$ cat src/rtl/multi_cycle_control.sv
// Multi-cycle control sequencer for the MIPS-subset datapath, with a memory handshake timeout.
// Define MCC_PERF_CNT_EN to add the RetiredCnt / StallCnt performance counters.
module multi_cycle_control #(
    parameter int unsigned TIMEOUT_CYC = 255,
    parameter int unsigned TO_W        = 8
) (
    input  logic        clk,
    input  logic        rst_n,
    input  logic [5:0]  OpCode,
    input  logic [5:0]  Func,
    input  logic        Zero,
    input  logic        MemReady,
    input  logic        Halt,
    output logic        IorD,
    output logic        MemRead,
    output logic        MemWrite,
    output logic        IRWrite,
    output logic        RegDst,
    output logic        RegWrite,
    output logic        Mem2Reg,
    output logic        ALUSrcA,
    output logic [1:0]  ALUSrcB,
    output logic [3:0]  ALUControl,
    output logic        ExtOp,
    output logic        PCWrite,
    output logic [1:0]  PCSrc,
    output logic        InstrDone,
    output logic        IllegalInstr,
    output logic        Fault,
    output logic [3:0]  State
`ifdef MCC_PERF_CNT_EN
    ,
    output logic [31:0] RetiredCnt,
    output logic [31:0] StallCnt
`endif
);

    typedef enum logic [3:0] {
        S_IDLE     = 4'd0,
        S_FETCH    = 4'd1,
        S_DECODE   = 4'd2,
        S_R_EXEC   = 4'd3,
        S_R_WB     = 4'd4,
        S_I_EXEC   = 4'd5,
        S_I_WB     = 4'd6,
        S_MEM_ADDR = 4'd7,
        S_MEM_RD   = 4'd8,
        S_MEM_WB   = 4'd9,
        S_MEM_WR   = 4'd10,
        S_BRANCH   = 4'd11,
        S_JUMP     = 4'd12,
        S_FAULT    = 4'd15
    } state_t;

    localparam logic [3:0] ALU_ADD = 4'b0010;
    localparam logic [3:0] ALU_SUB = 4'b0110;
    localparam logic [3:0] ALU_OR  = 4'b0001;
    localparam logic [TO_W:0] TO_LIM = (TO_W + 1)'(TIMEOUT_CYC);

    state_t            state;
    state_t            state_nx;
    state_t            boundary;
    logic [TO_W-1:0]   to_cnt;
    logic [TO_W:0]     to_inc;
    logic              mem_state;
    logic              waiting;
    logic              timed_out;
    logic              is_add, is_sub, is_ori, is_lw, is_sw, is_beq, is_j;

    assign is_add = (OpCode == 6'b000000) && (Func == 6'b100000);
    assign is_sub = (OpCode == 6'b000000) && (Func == 6'b100010);
    assign is_ori = (OpCode == 6'b001101);
    assign is_lw  = (OpCode == 6'b100011);
    assign is_sw  = (OpCode == 6'b101011);
    assign is_beq = (OpCode == 6'b000100);
    assign is_j   = (OpCode == 6'b000010);

    assign mem_state = (state == S_FETCH) || (state == S_MEM_RD) || (state == S_MEM_WR);
    assign waiting   = mem_state && !MemReady;
    assign to_inc    = {1'b0, to_cnt} + (TO_W + 1)'(1);
    // Fault fires in the wait cycle that brings the count up to the limit.
    assign timed_out = (TIMEOUT_CYC != 0) && waiting && (to_inc == TO_LIM);
    assign boundary  = Halt ? S_IDLE : S_FETCH;

    always_comb begin
        state_nx = state;
        case (state)
            S_IDLE:     if (!Halt) state_nx = S_FETCH;
            S_FETCH: begin
                if (MemReady)       state_nx = S_DECODE;
                else if (timed_out) state_nx = S_FAULT;
            end
            S_DECODE: begin
                if (is_add || is_sub)    state_nx = S_R_EXEC;
                else if (is_ori)         state_nx = S_I_EXEC;
                else if (is_lw || is_sw) state_nx = S_MEM_ADDR;
                else if (is_beq)         state_nx = S_BRANCH;
                else if (is_j)           state_nx = S_JUMP;
                else                     state_nx = boundary;
            end
            S_R_EXEC:   state_nx = S_R_WB;
            S_I_EXEC:   state_nx = S_I_WB;
            S_MEM_ADDR: state_nx = is_lw ? S_MEM_RD : S_MEM_WR;
            S_MEM_RD: begin
                if (MemReady)       state_nx = S_MEM_WB;
                else if (timed_out) state_nx = S_FAULT;
            end
            S_MEM_WR: begin
                if (MemReady)       state_nx = boundary;
                else if (timed_out) state_nx = S_FAULT;
            end
            S_R_WB, S_I_WB, S_MEM_WB, S_BRANCH, S_JUMP: state_nx = boundary;
            S_FAULT:    state_nx = S_FAULT;
            default:    state_nx = S_FETCH;
        endcase
    end

    // Any state change clears the wait counter, so it restarts on every memory-state entry.
    always_ff @(posedge clk or negedge rst_n) begin
        if (!rst_n) begin
            state  <= S_IDLE;
            to_cnt <= '0;
        end else begin
            state <= state_nx;
            if (state_nx != state) to_cnt <= '0;
            else if (waiting)      to_cnt <= to_inc[TO_W-1:0];
        end
    end

    always_comb begin
        IorD         = 1'b0;
        MemRead      = 1'b0;
        MemWrite     = 1'b0;
        IRWrite      = 1'b0;
        RegDst       = 1'b0;
        RegWrite     = 1'b0;
        Mem2Reg      = 1'b0;
        ALUSrcA      = 1'b0;
        ALUSrcB      = 2'b00;
        ALUControl   = 4'b0000;
        ExtOp        = 1'b0;
        PCWrite      = 1'b0;
        PCSrc        = 2'b00;
        InstrDone    = 1'b0;
        IllegalInstr = 1'b0;
        Fault        = 1'b0;
        case (state)
            S_FETCH: begin
                MemRead    = 1'b1;
                ALUSrcB    = 2'b01;
                ALUControl = ALU_ADD;
                IRWrite    = MemReady;
                PCWrite    = MemReady;
            end
            S_DECODE: begin
                ALUSrcB      = 2'b11;
                ALUControl   = ALU_ADD;
                ExtOp        = 1'b1;
                IllegalInstr = !(is_add || is_sub || is_ori || is_lw || is_sw || is_beq || is_j);
            end
            S_R_EXEC: begin
                ALUSrcA    = 1'b1;
                ALUControl = is_sub ? ALU_SUB : ALU_ADD;
            end
            S_R_WB: begin
                RegDst    = 1'b1;
                RegWrite  = 1'b1;
                InstrDone = 1'b1;
            end
            S_I_EXEC: begin
                ALUSrcA    = 1'b1;
                ALUSrcB    = 2'b10;
                ALUControl = ALU_OR;
            end
            S_I_WB: begin
                RegWrite  = 1'b1;
                InstrDone = 1'b1;
            end
            S_MEM_ADDR: begin
                ALUSrcA    = 1'b1;
                ALUSrcB    = 2'b10;
                ExtOp      = 1'b1;
                ALUControl = ALU_ADD;
            end
            S_MEM_RD: begin
                IorD    = 1'b1;
                MemRead = 1'b1;
            end
            S_MEM_WB: begin
                RegWrite  = 1'b1;
                Mem2Reg   = 1'b1;
                InstrDone = 1'b1;
            end
            S_MEM_WR: begin
                IorD      = 1'b1;
                MemWrite  = 1'b1;
                InstrDone = MemReady;
            end
            S_BRANCH: begin
                ALUSrcA    = 1'b1;
                ALUControl = ALU_SUB;
                PCSrc      = 2'b01;
                PCWrite    = Zero;
                InstrDone  = 1'b1;
            end
            S_JUMP: begin
                PCSrc     = 2'b10;
                PCWrite   = 1'b1;
                InstrDone = 1'b1;
            end
            S_FAULT:  Fault = 1'b1;
            default: ;
        endcase
    end

    assign State = state;

`ifdef MCC_PERF_CNT_EN
    always_ff @(posedge clk or negedge rst_n) begin
        if (!rst_n) begin
            RetiredCnt <= '0;
            StallCnt   <= '0;
        end else begin
            if (InstrDone) RetiredCnt <= RetiredCnt + 32'd1;
            if (waiting)   StallCnt   <= StallCnt + 32'd1;
        end
    end
`endif

endmodule

$ cat config.mk
export PLATFORM = asap7
export DESIGN_NAME = multi_cycle_control
export DESIGN_NICKNAME = d
export VERILOG_FILES = /design/src/rtl/multi_cycle_control.sv
export SDC_FILE = /design/constraint.sdc
export NUM_CORES = 1
export LEC_CHECK = 0
export BUFFER_PORTS_ARGS = -buffer_cell BUFx2_ASAP7_75t_R
export CORE_MARGIN = 0.75
export CORE_UTILIZATION = 54
export CORNER = TC
export CTS_BUF_LIST = BUFx8_ASAP7_75t_R
export DETAILED_ROUTE_END_ITERATION = 12
export GPL_ROUTABILITY_DRIVEN = 0
export PLACE_DENSITY = 0.82
export SLEW_MARGIN = 20
export SYNTH_ARGS = -nofsm -noshare
export SYNTH_HDL_FRONTEND = slang
export SYNTH_SLANG_ARGS = --single-unit
$ cat constraint.sdc
# times in ps, capacitances in fF
create_clock -name clk -period 650 [get_ports clk]
set_input_delay 195 -clock clk [delete_from_list [all_inputs] [get_ports clk]]
set_output_delay 195 -clock clk [all_outputs]
set_load 3 [all_outputs]
Word-level counts from Yosys, hierarchy flattened

Index checks and enable logic that the tools add are counted.

Register bits: 12
Input port bits: 17
Output and inout bits: 25

Add/sub/neg operators: 1
Equality and inequality tests: 22
Mux-type cells: 32
Reductions and logical operators: 26

Operators by type and width:

| cell                | number |
|---|---|
| $mux 4              | 10 |
| $pmux 4 s10         | 1 |
| $eq 4x4->1 const B  | 6 |
| $eq 6x6->1 const B  | 4 |
| $eq 4x3->1 const B  | 4 |
| $mux 8              | 2 |
| $mux 1              | 12 |
| $pmux 3 s4          | 1 |
| $add 8x1->9 const B | 1 |
| $eq 9x8->1 const B  | 1 |
| $logic_or 1x1->1    | 9 |
| $eq 4x2->1 const B  | 2 |
| $reduce_or 2->1     | 4 |
| $eq 6x2->1 const B  | 1 |
| $eq 6x3->1 const B  | 1 |
| $eq 6x4->1 const B  | 1 |
| $logic_not 6->1     | 1 |
| $pmux 2 s3          | 1 |
| $reduce_or 3->1     | 2 |
| $reduce_or 5->1     | 1 |
| $eq 4x1->1 const B  | 1 |
| $logic_and 1x1->1   | 4 |
| $logic_not 4->1     | 1 |
| $ne 4x4->1          | 1 |
| other kinds (8)     | 9 |

Logic depth before layout (Yosys ltp)

Gate-level depths: netlist of run 1.

Depth after elaboration: 10
Depth in mapped cells: 10
Gate-level depth less buffers: 7

Worst setup path after synthesis of run 1

No wires, ideal clock.

Path type: input -> output
Start point: input OpCode[2]
End point: output ALUControl[2]
Arrival: 369.2 ps
Setup slack: 85.8 ps
Stages on the path: 6
Buffers on the path: 1
Cell sequence: BUFx3 -> OR4x1 -> OR4x1 -> OA21x2 -> OR3x1 -> INVx1

Word-level cells in the longest chain between the ends: 4

Ends and longest elaborated chain:

| item               | RTL line | RTL |
|---|---|---|
| start: declaration | 9        | `input logic [5:0] OpCode,` |
| $logic_not 6->1    | 71       | `assign is_sub = (OpCode == 6'b000000) && (Func == 6'b100010);` |
| $logic_and 1x1->1  | 71       |  |
| $mux 3             | 163      | `ALUControl = is_sub ? ALU_SUB : ALU_ADD;` |
| $pmux 3 s4         | 147      | `case (state)` |
| end: declaration   | 23       | `output logic [3:0] ALUControl,` |

No other way between the ends.

Worst setup path in the final report of run 1

Ends and elaborated chain as after synthesis.

==> results of run 1 <==
-- Yosys cell counts (all sizes together) (3+ instances only) --
| cell type | n |
|---|---|
| AND2 | 14 |
| AND4 | 11 |
| OA211 | 6 |
| NAND2 | 7 |
| OR3 | 9 |
| DFFASRHQN | 12 |
| OA21 | 8 |
| OR4 | 11 |
| XOR2 | 7 |
| BUF | 14 |
| INV | 18 |
| AO21 | 9 |
| AND3 | 10 |
| NOR2 | 7 |
| OR5 | 4 |
| OR2 | 3 |
-- how the worst max path moves through the flow --
stage	start	endpoint	slack [ps]	cells after the start
after floorplan	OpCode[2]	ALUControl[2]	86	6
after global placement	OpCode[2]	ALUControl[2]	64	7
after detailed placement	OpCode[2]	ALUControl[2]	61	7
after CTS	OpCode[2]	ALUControl[2]	60	7
after global routing	OpCode[2]	ALUControl[2]	55	7
final	OpCode[2]	ALUControl[2]	59	7
-- logic make-up (layout without fill, tap and decap cells) --
logic type	after synthesis	count (layout)
AOI/OAI and AO/OA	36	36
xor gates and xnor gates	9	9
adders and majority gates	1	1
buffers and inverters	32	62
DFF	12	12
other	2	13
and+or+nand+nor	78	78
-- registers in the layout, indices dropped and copies added, names as in the netlist --
name / flops
to_cnt: 8
State: 4
-- cell type report --
type                    instances  area (µm²)  share of cell area
inverters                      18       0.846              0.0351
clock buffers                   4       0.700              0.0290
repair buffers                 40        2.92               0.121
tie cells                      13       0.569              0.0236
flip-flops and latches         12        4.55               0.189
well taps                      44        1.28              0.0532
multi-input cells             124        13.3               0.550
-- where the power goes --
group / leakage (nW) / switching (mW) / internal (mW)
clock: 0.955 / 0.00740 / 0.0207
combinational: 18.1 / 0.0517 / 0.0456
sequential: 1.74 / 0.0125 / 0.0189
-- critical path: stages --
cell    delay [ps]
BUFx2           25
OR4x1           40
OR4x1           45
OA21x2          28
OR3x1           29
INVx1            9
BUFx2           23
-- layer usage --
metal  track usage  up-vias  share of wire
M1               -      676              -
M2           0.199      954           0.35
M3           0.198      119           0.51
M4          0.0309       34          0.092
M5          0.0258        0          0.045
M6               0        0              0
M7               0        -              0
-- metrics by stage --
stage	hold WS, ps	cell area [µm²]	utilization	total power, mW
after floorplan	88.0	20.6	-	0.119
after global placement	90.2	23.4	0.646	0.127
after detailed placement	90.5	23.4	0.646	0.128
after CTS	93.3	24.1	0.665	0.157
after global routing	95.7	24.1	0.665	0.163
final	92.2	24.1	0.665	0.157
==> impl_metrics.toml, run 1 <==
[outcome]
status = "finished clean"

[drt]
postRouteAntennaNets = 0
wl_per_cell_um = 1.66
wl_m2_um = 146
drc = 0
vias = 1783
drt_first_pass_iters = 2
route.m4.wl_um = 39
initialDrtViolationCount = 47
routed_via_density = 6.99
wirelength_um = 423
wl_m3_um = 216

[yosys]
ys_types = 36
synthTopCellsByArea = "DFFASRHQNx1 (23%), AND2x2 (6.1%), OR4x1 (5.6%), XOR2x2 (5.6%), AND4x2 (4.6%)"
synth_xor_area_frac = 0.0716
synthCells = 170
synth_comb_area_leader = "simple AND/OR/NAND/NOR gates"
yosysTopAreaCellShare = 0.226
synth_fa_ha_area_frac = 0.00651
ys_ff_latch = 12
ys.flop_type = "DFFASRHQNx1"
synthArstFlopShare = 1.00
yosysTopAreaCell = "DFFASRHQNx1"
syn-cell-area_um2 = 20.2
yosys.area_share.simple = 0.373
ys.warnings.count = 1
ys_seq_area_frac = 0.226
postSynthAreaPerCell_um2 = 0.119
synth_compound_area_frac = 0.206

[layout]
final_cell_mix = "BUFx2 (40), INVx1 (16), AND2x2 (14)"
fin_cells = 255
drive_gt1_frac = 0.464
n_fill_cell = 205
layout_commonest_cell = "BUFx2"
diodes = 0
synthToLayoutAreaGrowth_pct = 19.7
nets = 229

[cts]
holdBufCountCts = 0
clk_latency_ps = 43
ctsResizeCount = 0
h-tree-depth = 1
root_buffer = "BUFx8"
cts_sinks = 12
ctsLongestPathBuffers = 2
cts_tree = "done"
numCtsBuffers = 3
cts_setup_buffers = 0
clk_pin_slew_ps = 11

[sta]
finalClockSkew_ps = 1.12
setup_ws_ps = 59.4
grt_setup_unrepaired = "false"
slew_headroom = 0.508
slew_viol_final = 0
finalCriticalPeriod_ps = 591
fmax_mhz = 1690
post-route-period-util = 0.909
hold_viol = 0
worst_pin_slew_ps = 157
setup_viol = 0
fin_setup_tns_ps = 0

[global_route]
track_usage = 0.0936
grt_pass1_vias = 1657
grt_max_degree = 20
grt_pass1_wl_um = 702
grt_overflow = 0

[floorplan]
fp.dieH_um = 7.61
die_w_um = 7.61
die_area_um2 = 57.9
start_util = 0.556
fp-row-count = 22
core_um2 = 36.2
pin_count = 42

[worst_hold_path]
whs_endpoint = "to_cnt[7]"
worstHoldPathCells = 2
hold_class = "reg -> reg"
worstHoldStart = "to_cnt[7]"

[power]
vdd_drop_max_uv = 1870
power_leakage_nw = 20.8
p_per_area_nw_per_um2 = 6500

[critical_path]
r2r-end = "to_cnt[6]"
crit_path_start_kind = "input pin"
required_ps = 455
r2r_start = "State[3]"
worstSetupEndpointType = "output port"
worstPathMaxFanout = 8
r2r_setup_slack_ps = 186
crit_type = "in -> out"
worstPathArrival_ps = 396
r2r_cells = 7

[flow_run]
cap_violations = 0

[place]
post-place-ws_ps = 60.7
port_buffers = 40
dp_hpwl_um = 325
dpl.cell_count = 251
Note: power is estimated with default switching activity, not from simulation.
==> inputs of run 2 (changes only) <==
ABC_AREA = 1   (was default)
MAX_ROUTING_LAYER = M5   (was default)
PLACE_DENSITY = 0.81   (was 0.82)
==> impl_metrics.toml, run 2 <==
[outcome]
status = "finished clean"

[drt]
wirelength_um = 409
route.m4.wl_um = 38
drc = 0
routed_via_density = 5.94
postRouteAntennaNets = 0
drt_first_pass_iters = 2
vias = 1706
wl_m2_um = 146
wl_m3_um = 203
wl_per_cell_um = 1.43
initialDrtViolationCount = 5

[sta]
slew_viol_final = 0
slew_headroom = 0.637
post-route-period-util = 0.863
finalClockSkew_ps = 1.67
worst_pin_slew_ps = 116
hold_viol = 0
fmax_mhz = 1780
setup_ws_ps = 89.0
hold_slack_ps = 90.6
fin_setup_tns_ps = 0
finalCriticalPeriod_ps = 561
setup_viol = 0
grt_setup_unrepaired = "false"

[floorplan]
die_w_um = 7.95
fp-row-count = 23
start_util = 0.563
core_um2 = 39.9
fp.dieH_um = 7.95
pin_count = 42
die_area_um2 = 63.2

[worst_hold_path]
hold_class = "reg -> reg"

[cts]
cts_tree = "done"
cts_sinks = 12
holdBufCountCts = 0
ctsResizeCount = 0
root_buffer = "BUFx8"
cts_setup_buffers = 0
h-tree-depth = 1
numCtsBuffers = 3
clk_pin_slew_ps = 12
ctsLongestPathBuffers = 2
clk_latency_ps = 43

[yosys]
ys.flop_type = "DFFASRHQNx1"
yosys-top-cells-count = "INVx1 (30), NOR2x1 (23), NAND2x1 (16)"
synthArstFlopShare = 1.00
synthCells = 190
yosysTopAreaCell = "DFFASRHQNx1"
yosysMostFrequentCell = "INVx1"
syn-cell-area_um2 = 22.5
ys_ff_latch = 12
yosysTopAreaCellShare = 0.202
ys_seq_area_frac = 0.202
synthTopCellsByArea = "DFFASRHQNx1 (20%), NOR2x1 (8.9%), NOR3x1 (7.8%), AOI21x1 (6.2%), NAND2x1 (6.2%)"
ys.warnings.count = 1
postSynthAreaPerCell_um2 = 0.118
ys_types = 33

[layout]
final_cell_mix = "BUFx2 (40), INVx1 (30), NOR2x1 (23)"
nets = 259
largest-register = "to_cnt"
diodes = 0
drive_gt1_frac = 0.328
n_fill_cell = 229
synthToLayoutAreaGrowth_pct = 21.1
fin_area_um2 = 27.2
largest_register_ff_count = 8
layout_commonest_cell = "BUFx2"
fin_cells = 287
post-route-util = 0.682

[power]
power_leakage_nw = 21.6
finalPower_uw = 186
vdd_drop_max_uv = 2620
p_per_area_nw_per_um2 = 6840

[place]
place_area_um2 = 26.5
post-place-ws_ps = 90.2
dp_hpwl_um = 350
dpl.cell_count = 283
port_buffers = 40

[critical_path]
crit_type = "in -> out"
worstPathArrival_ps = 366
crit_path_start_kind = "input pin"
worstSetupEndpointType = "output port"
worstPathMaxFanout = 4
required_ps = 455

[global_route]
grt_pass1_vias = 1611
track_usage = 0.111
grt_pass1_wl_um = 668
grt_overflow = 0
grt_max_degree = 13

[flow_run]
cap_violations = 0
run 2: logic make-up (layout without fill, tap and decap cells):
| group | count (synthesis) | in the layout | synth area share |
|---|---|---|---|
| AOI/OAI and AO/OA | 33 | 33 | 0.163 |
| xor gates and xnor gates | 9 | 9 | 0.0649 |
| buffers and inverters | 40 | 80 | 0.113 |
| DFF | 12 | 12 | 0.202 |
| other | 2 | 13 | 0.00389 |
| and+or+nand+nor | 94 | 94 | 0.453 |
run 2: power by group:
part           total (mW)  leakage [nW]  switching, mW  internal, mW
logic               0.129          18.9         0.0842        0.0444
clock network      0.0286         0.955        0.00783        0.0207
registers          0.0291          1.74        0.00972        0.0194
run 2: cell type report:
class / count / area, µm² / area share
Clock buffer: 4 / 0.700 / 0.0257
Inverter: 36 / 1.87 / 0.0685
Multi-Input combinational cell: 136 / 15.3 / 0.562
Sequential cell: 12 / 4.55 / 0.167
Tap cell: 46 / 1.34 / 0.0493
Tie cell: 13 / 0.569 / 0.0209
Timing Repair Buffer: 40 / 2.92 / 0.107
run 2: final timing paths:
path                            slack, ps            to  depth (start not counted)      start
worst max register to register        238     to_cnt[0]                         13   State[3]
min in group asynchronous             155     to_cnt[5]                          1      rst_n
worst min register to register         91     to_cnt[1]                          2  to_cnt[1]
worst max-delay path                   89  IllegalInstr                          8  OpCode[3]
max in group asynchronous             482     to_cnt[1]                          1      rst_n
worst min-delay path                   91     to_cnt[1]                          2  to_cnt[1]
run 2: per-layer routing:
metal  share of wire  track usage  vias to the layer above
M5             0.051       0.0319                        0
M2              0.36        0.172                      899
M6                 0            -                        0
M7                 0            -                        -
M3              0.50        0.183                       88
M1                 -            -                      692
M4             0.093       0.0276                       27
run 2: worst max-delay path, stage by stage:
cell and delay, ps:
BUFx2 20, NOR2x1 17, AND2x2 24, NAND3x1 17
INVx1 19, NOR2x1 17, AND4x1 31, BUFx2 24
==> inputs of run 3 (changes only) <==
CELL_PAD_IN_SITES_DETAIL_PLACEMENT = 0   (was default)
CELL_PAD_IN_SITES_GLOBAL_PLACEMENT = 1   (was default)
CORE_UTILIZATION = 46   (was 54)
PLACE_DENSITY = default   (was 0.81)
PLACE_DENSITY_LB_ADDON = 0.1   (was default)
==> impl_metrics.toml, run 3 (synthesis results as in run 2) <==
[sta]
hold_viol = 0
post-route-period-util = 0.862
finalClockSkew_ps = 0.980
slew_headroom = 0.617
setup_viol = 0
fmax_mhz = 1780
fin_setup_tns_ps = 0
hold_slack_ps = 90.9
slew_viol_final = 0
grt_setup_unrepaired = "false"
worst_pin_slew_ps = 122
finalCriticalPeriod_ps = 560

[place]
port_buffers = 40
dp_hpwl_um = 355

[critical_path]
r2r_setup_slack_ps = 233
cp-startpoint = "OpCode[3]"
worst-path-buf-inv = 3
worstPathMaxFanout = 4
crit_path_cell_trace = "BUFx2, NOR2x1, AND2x2, NAND3x1, INVx1, NOR2x1, AND4x1, BUFx2"
crit_type = "in -> out"
crit_path_start_kind = "input pin"
slowest_delay_ps = 31
cp_slowest_cell = "AND4x1"
r2r_cells = 13
crit_end = "IllegalInstr"
worstPathArrival_ps = 365
path_depth = 8
worstSetupEndpointType = "output port"
r2r-end = "to_cnt[5]"
r2r_start = "State[0]"
critPathTopFamily = "simple AND/OR/NAND/NOR gates"
required_ps = 455

[layout]
drive_gt1_frac = 0.325
multi_input_area_um2 = 15.3
final_cell_mix = "BUFx2 (40), INVx1 (30), NOR2x1 (23)"
largest_register_ff_count = 8
diodes = 0
n_fill_cell = 308
register_area_um2 = 4.55
synthToLayoutAreaGrowth_pct = 20.9
nets = 259
layout_commonest_cell = "BUFx2"
largest-register = "to_cnt"

[cts]
holdBufCountCts = 0
clk_latency_ps = 42
cts_setup_buffers = 0
cts_tree = "done"
clk_pin_slew_ps = 11
numCtsBuffers = 3
h-tree-depth = 1
cts_sinks = 12
root_buffer = "BUFx8"
ctsResizeCount = 0
ctsLongestPathBuffers = 2

[power]
p_int_uw = 79.5
seq_power_share = 0.161
power_leakage_nw = 21.4
switching_share = 0.560
combinationalPowerShare = 0.714
p_sw_uw = 101
p_per_area_nw_per_um2 = 6650
clkPwrFrac = 0.125
vdd_drop_max_uv = 1660

[global_route]
grt_max_degree = 13
grt_pass1_vias = 1635
track_usage = 0.0996
grt_pass1_wl_um = 691
grt_overflow = 0

[floorplan]
fp.dieH_um = 8.49
pin_count = 42
core_um2 = 47.0
start_util = 0.478
die_area_um2 = 72.1
die_w_um = 8.49
fp-row-count = 25

[drt]
wl_m2_um = 160
routed_via_density = 5.67
wl_m3_um = 194
initialDrtViolationCount = 35
vias = 1643
postRouteAntennaNets = 0
wirelength_um = 407
drt_first_pass_iters = 2
wl_per_cell_um = 1.40
drc = 0
route.m4.wl_um = 30

[flow_run]
cap_violations = 0

[worst_hold_path]
hold_class = "reg -> reg"

[outcome]
status = "finished clean"
-- run 3: worst min path at each step --
stage	from	to	slack, ps	depth (start not counted)
2_1_floorplan	to_cnt[1]	to_cnt[1]	85	2
3_3_place_gp	to_cnt[1]	to_cnt[1]	90	2
3_5_place_dp	to_cnt[1]	to_cnt[1]	90	2
4_1_cts	to_cnt[1]	to_cnt[1]	91	2
5_1_grt	to_cnt[1]	to_cnt[1]	95	2
6_report	to_cnt[1]	to_cnt[1]	91	2
-- run 3: tightest hold or removal path, cell delays in order (launching register included) --
cell	delay [ps]
DFFASRHQNx1	63
AO21x1	26
NOR3x1	14
-- run 3: stage by stage --
stage          instance area (µm²)  total power [mW]  std cells  worst slack [ps]   util
2_1_floorplan                 23.0             0.139        201               132      -
3_3_place_gp                  26.7             0.159        287              92.2  0.567
3_5_place_dp                  26.7             0.159        287              89.6  0.567
4_1_cts                       27.2             0.182        290              89.6  0.578
5_1_grt                       27.2             0.189        290              82.5  0.578
6_report                      27.2             0.181        290              89.7  0.578
-- run 3: layer usage --
layer  up-vias  global-route usage  share of wire
M3          59               0.153           0.48
M4          28              0.0227          0.074
M2         866               0.170           0.39
M6           0                   -              0
M5           0              0.0263          0.052
M1         690                   -              -
M7           -                   -              0
-- run 3: power groups by stage --
stage | Sequential, mW | Clock [mW] | Combinational [mW]
CTS | 0.0291 | 0.0233 | 0.130
global route | 0.0298 | 0.0239 | 0.135
finish | 0.0291 | 0.0227 | 0.129
global placement | 0.0294 | 0 | 0.130
detailed placement | 0.0294 | 0 | 0.130
floorplan | 0.0233 | 0 | 0.115
-- run 3: layout make-up --
type | count | area share
tie | 13 | 0.0209
timing repair buffer | 40 | 0.107
tap | 50 | 0.0536
sequential | 12 | 0.167
inverter | 36 | 0.0687
multi-input combinational | 136 | 0.563
clock buffer | 3 | 0.0193
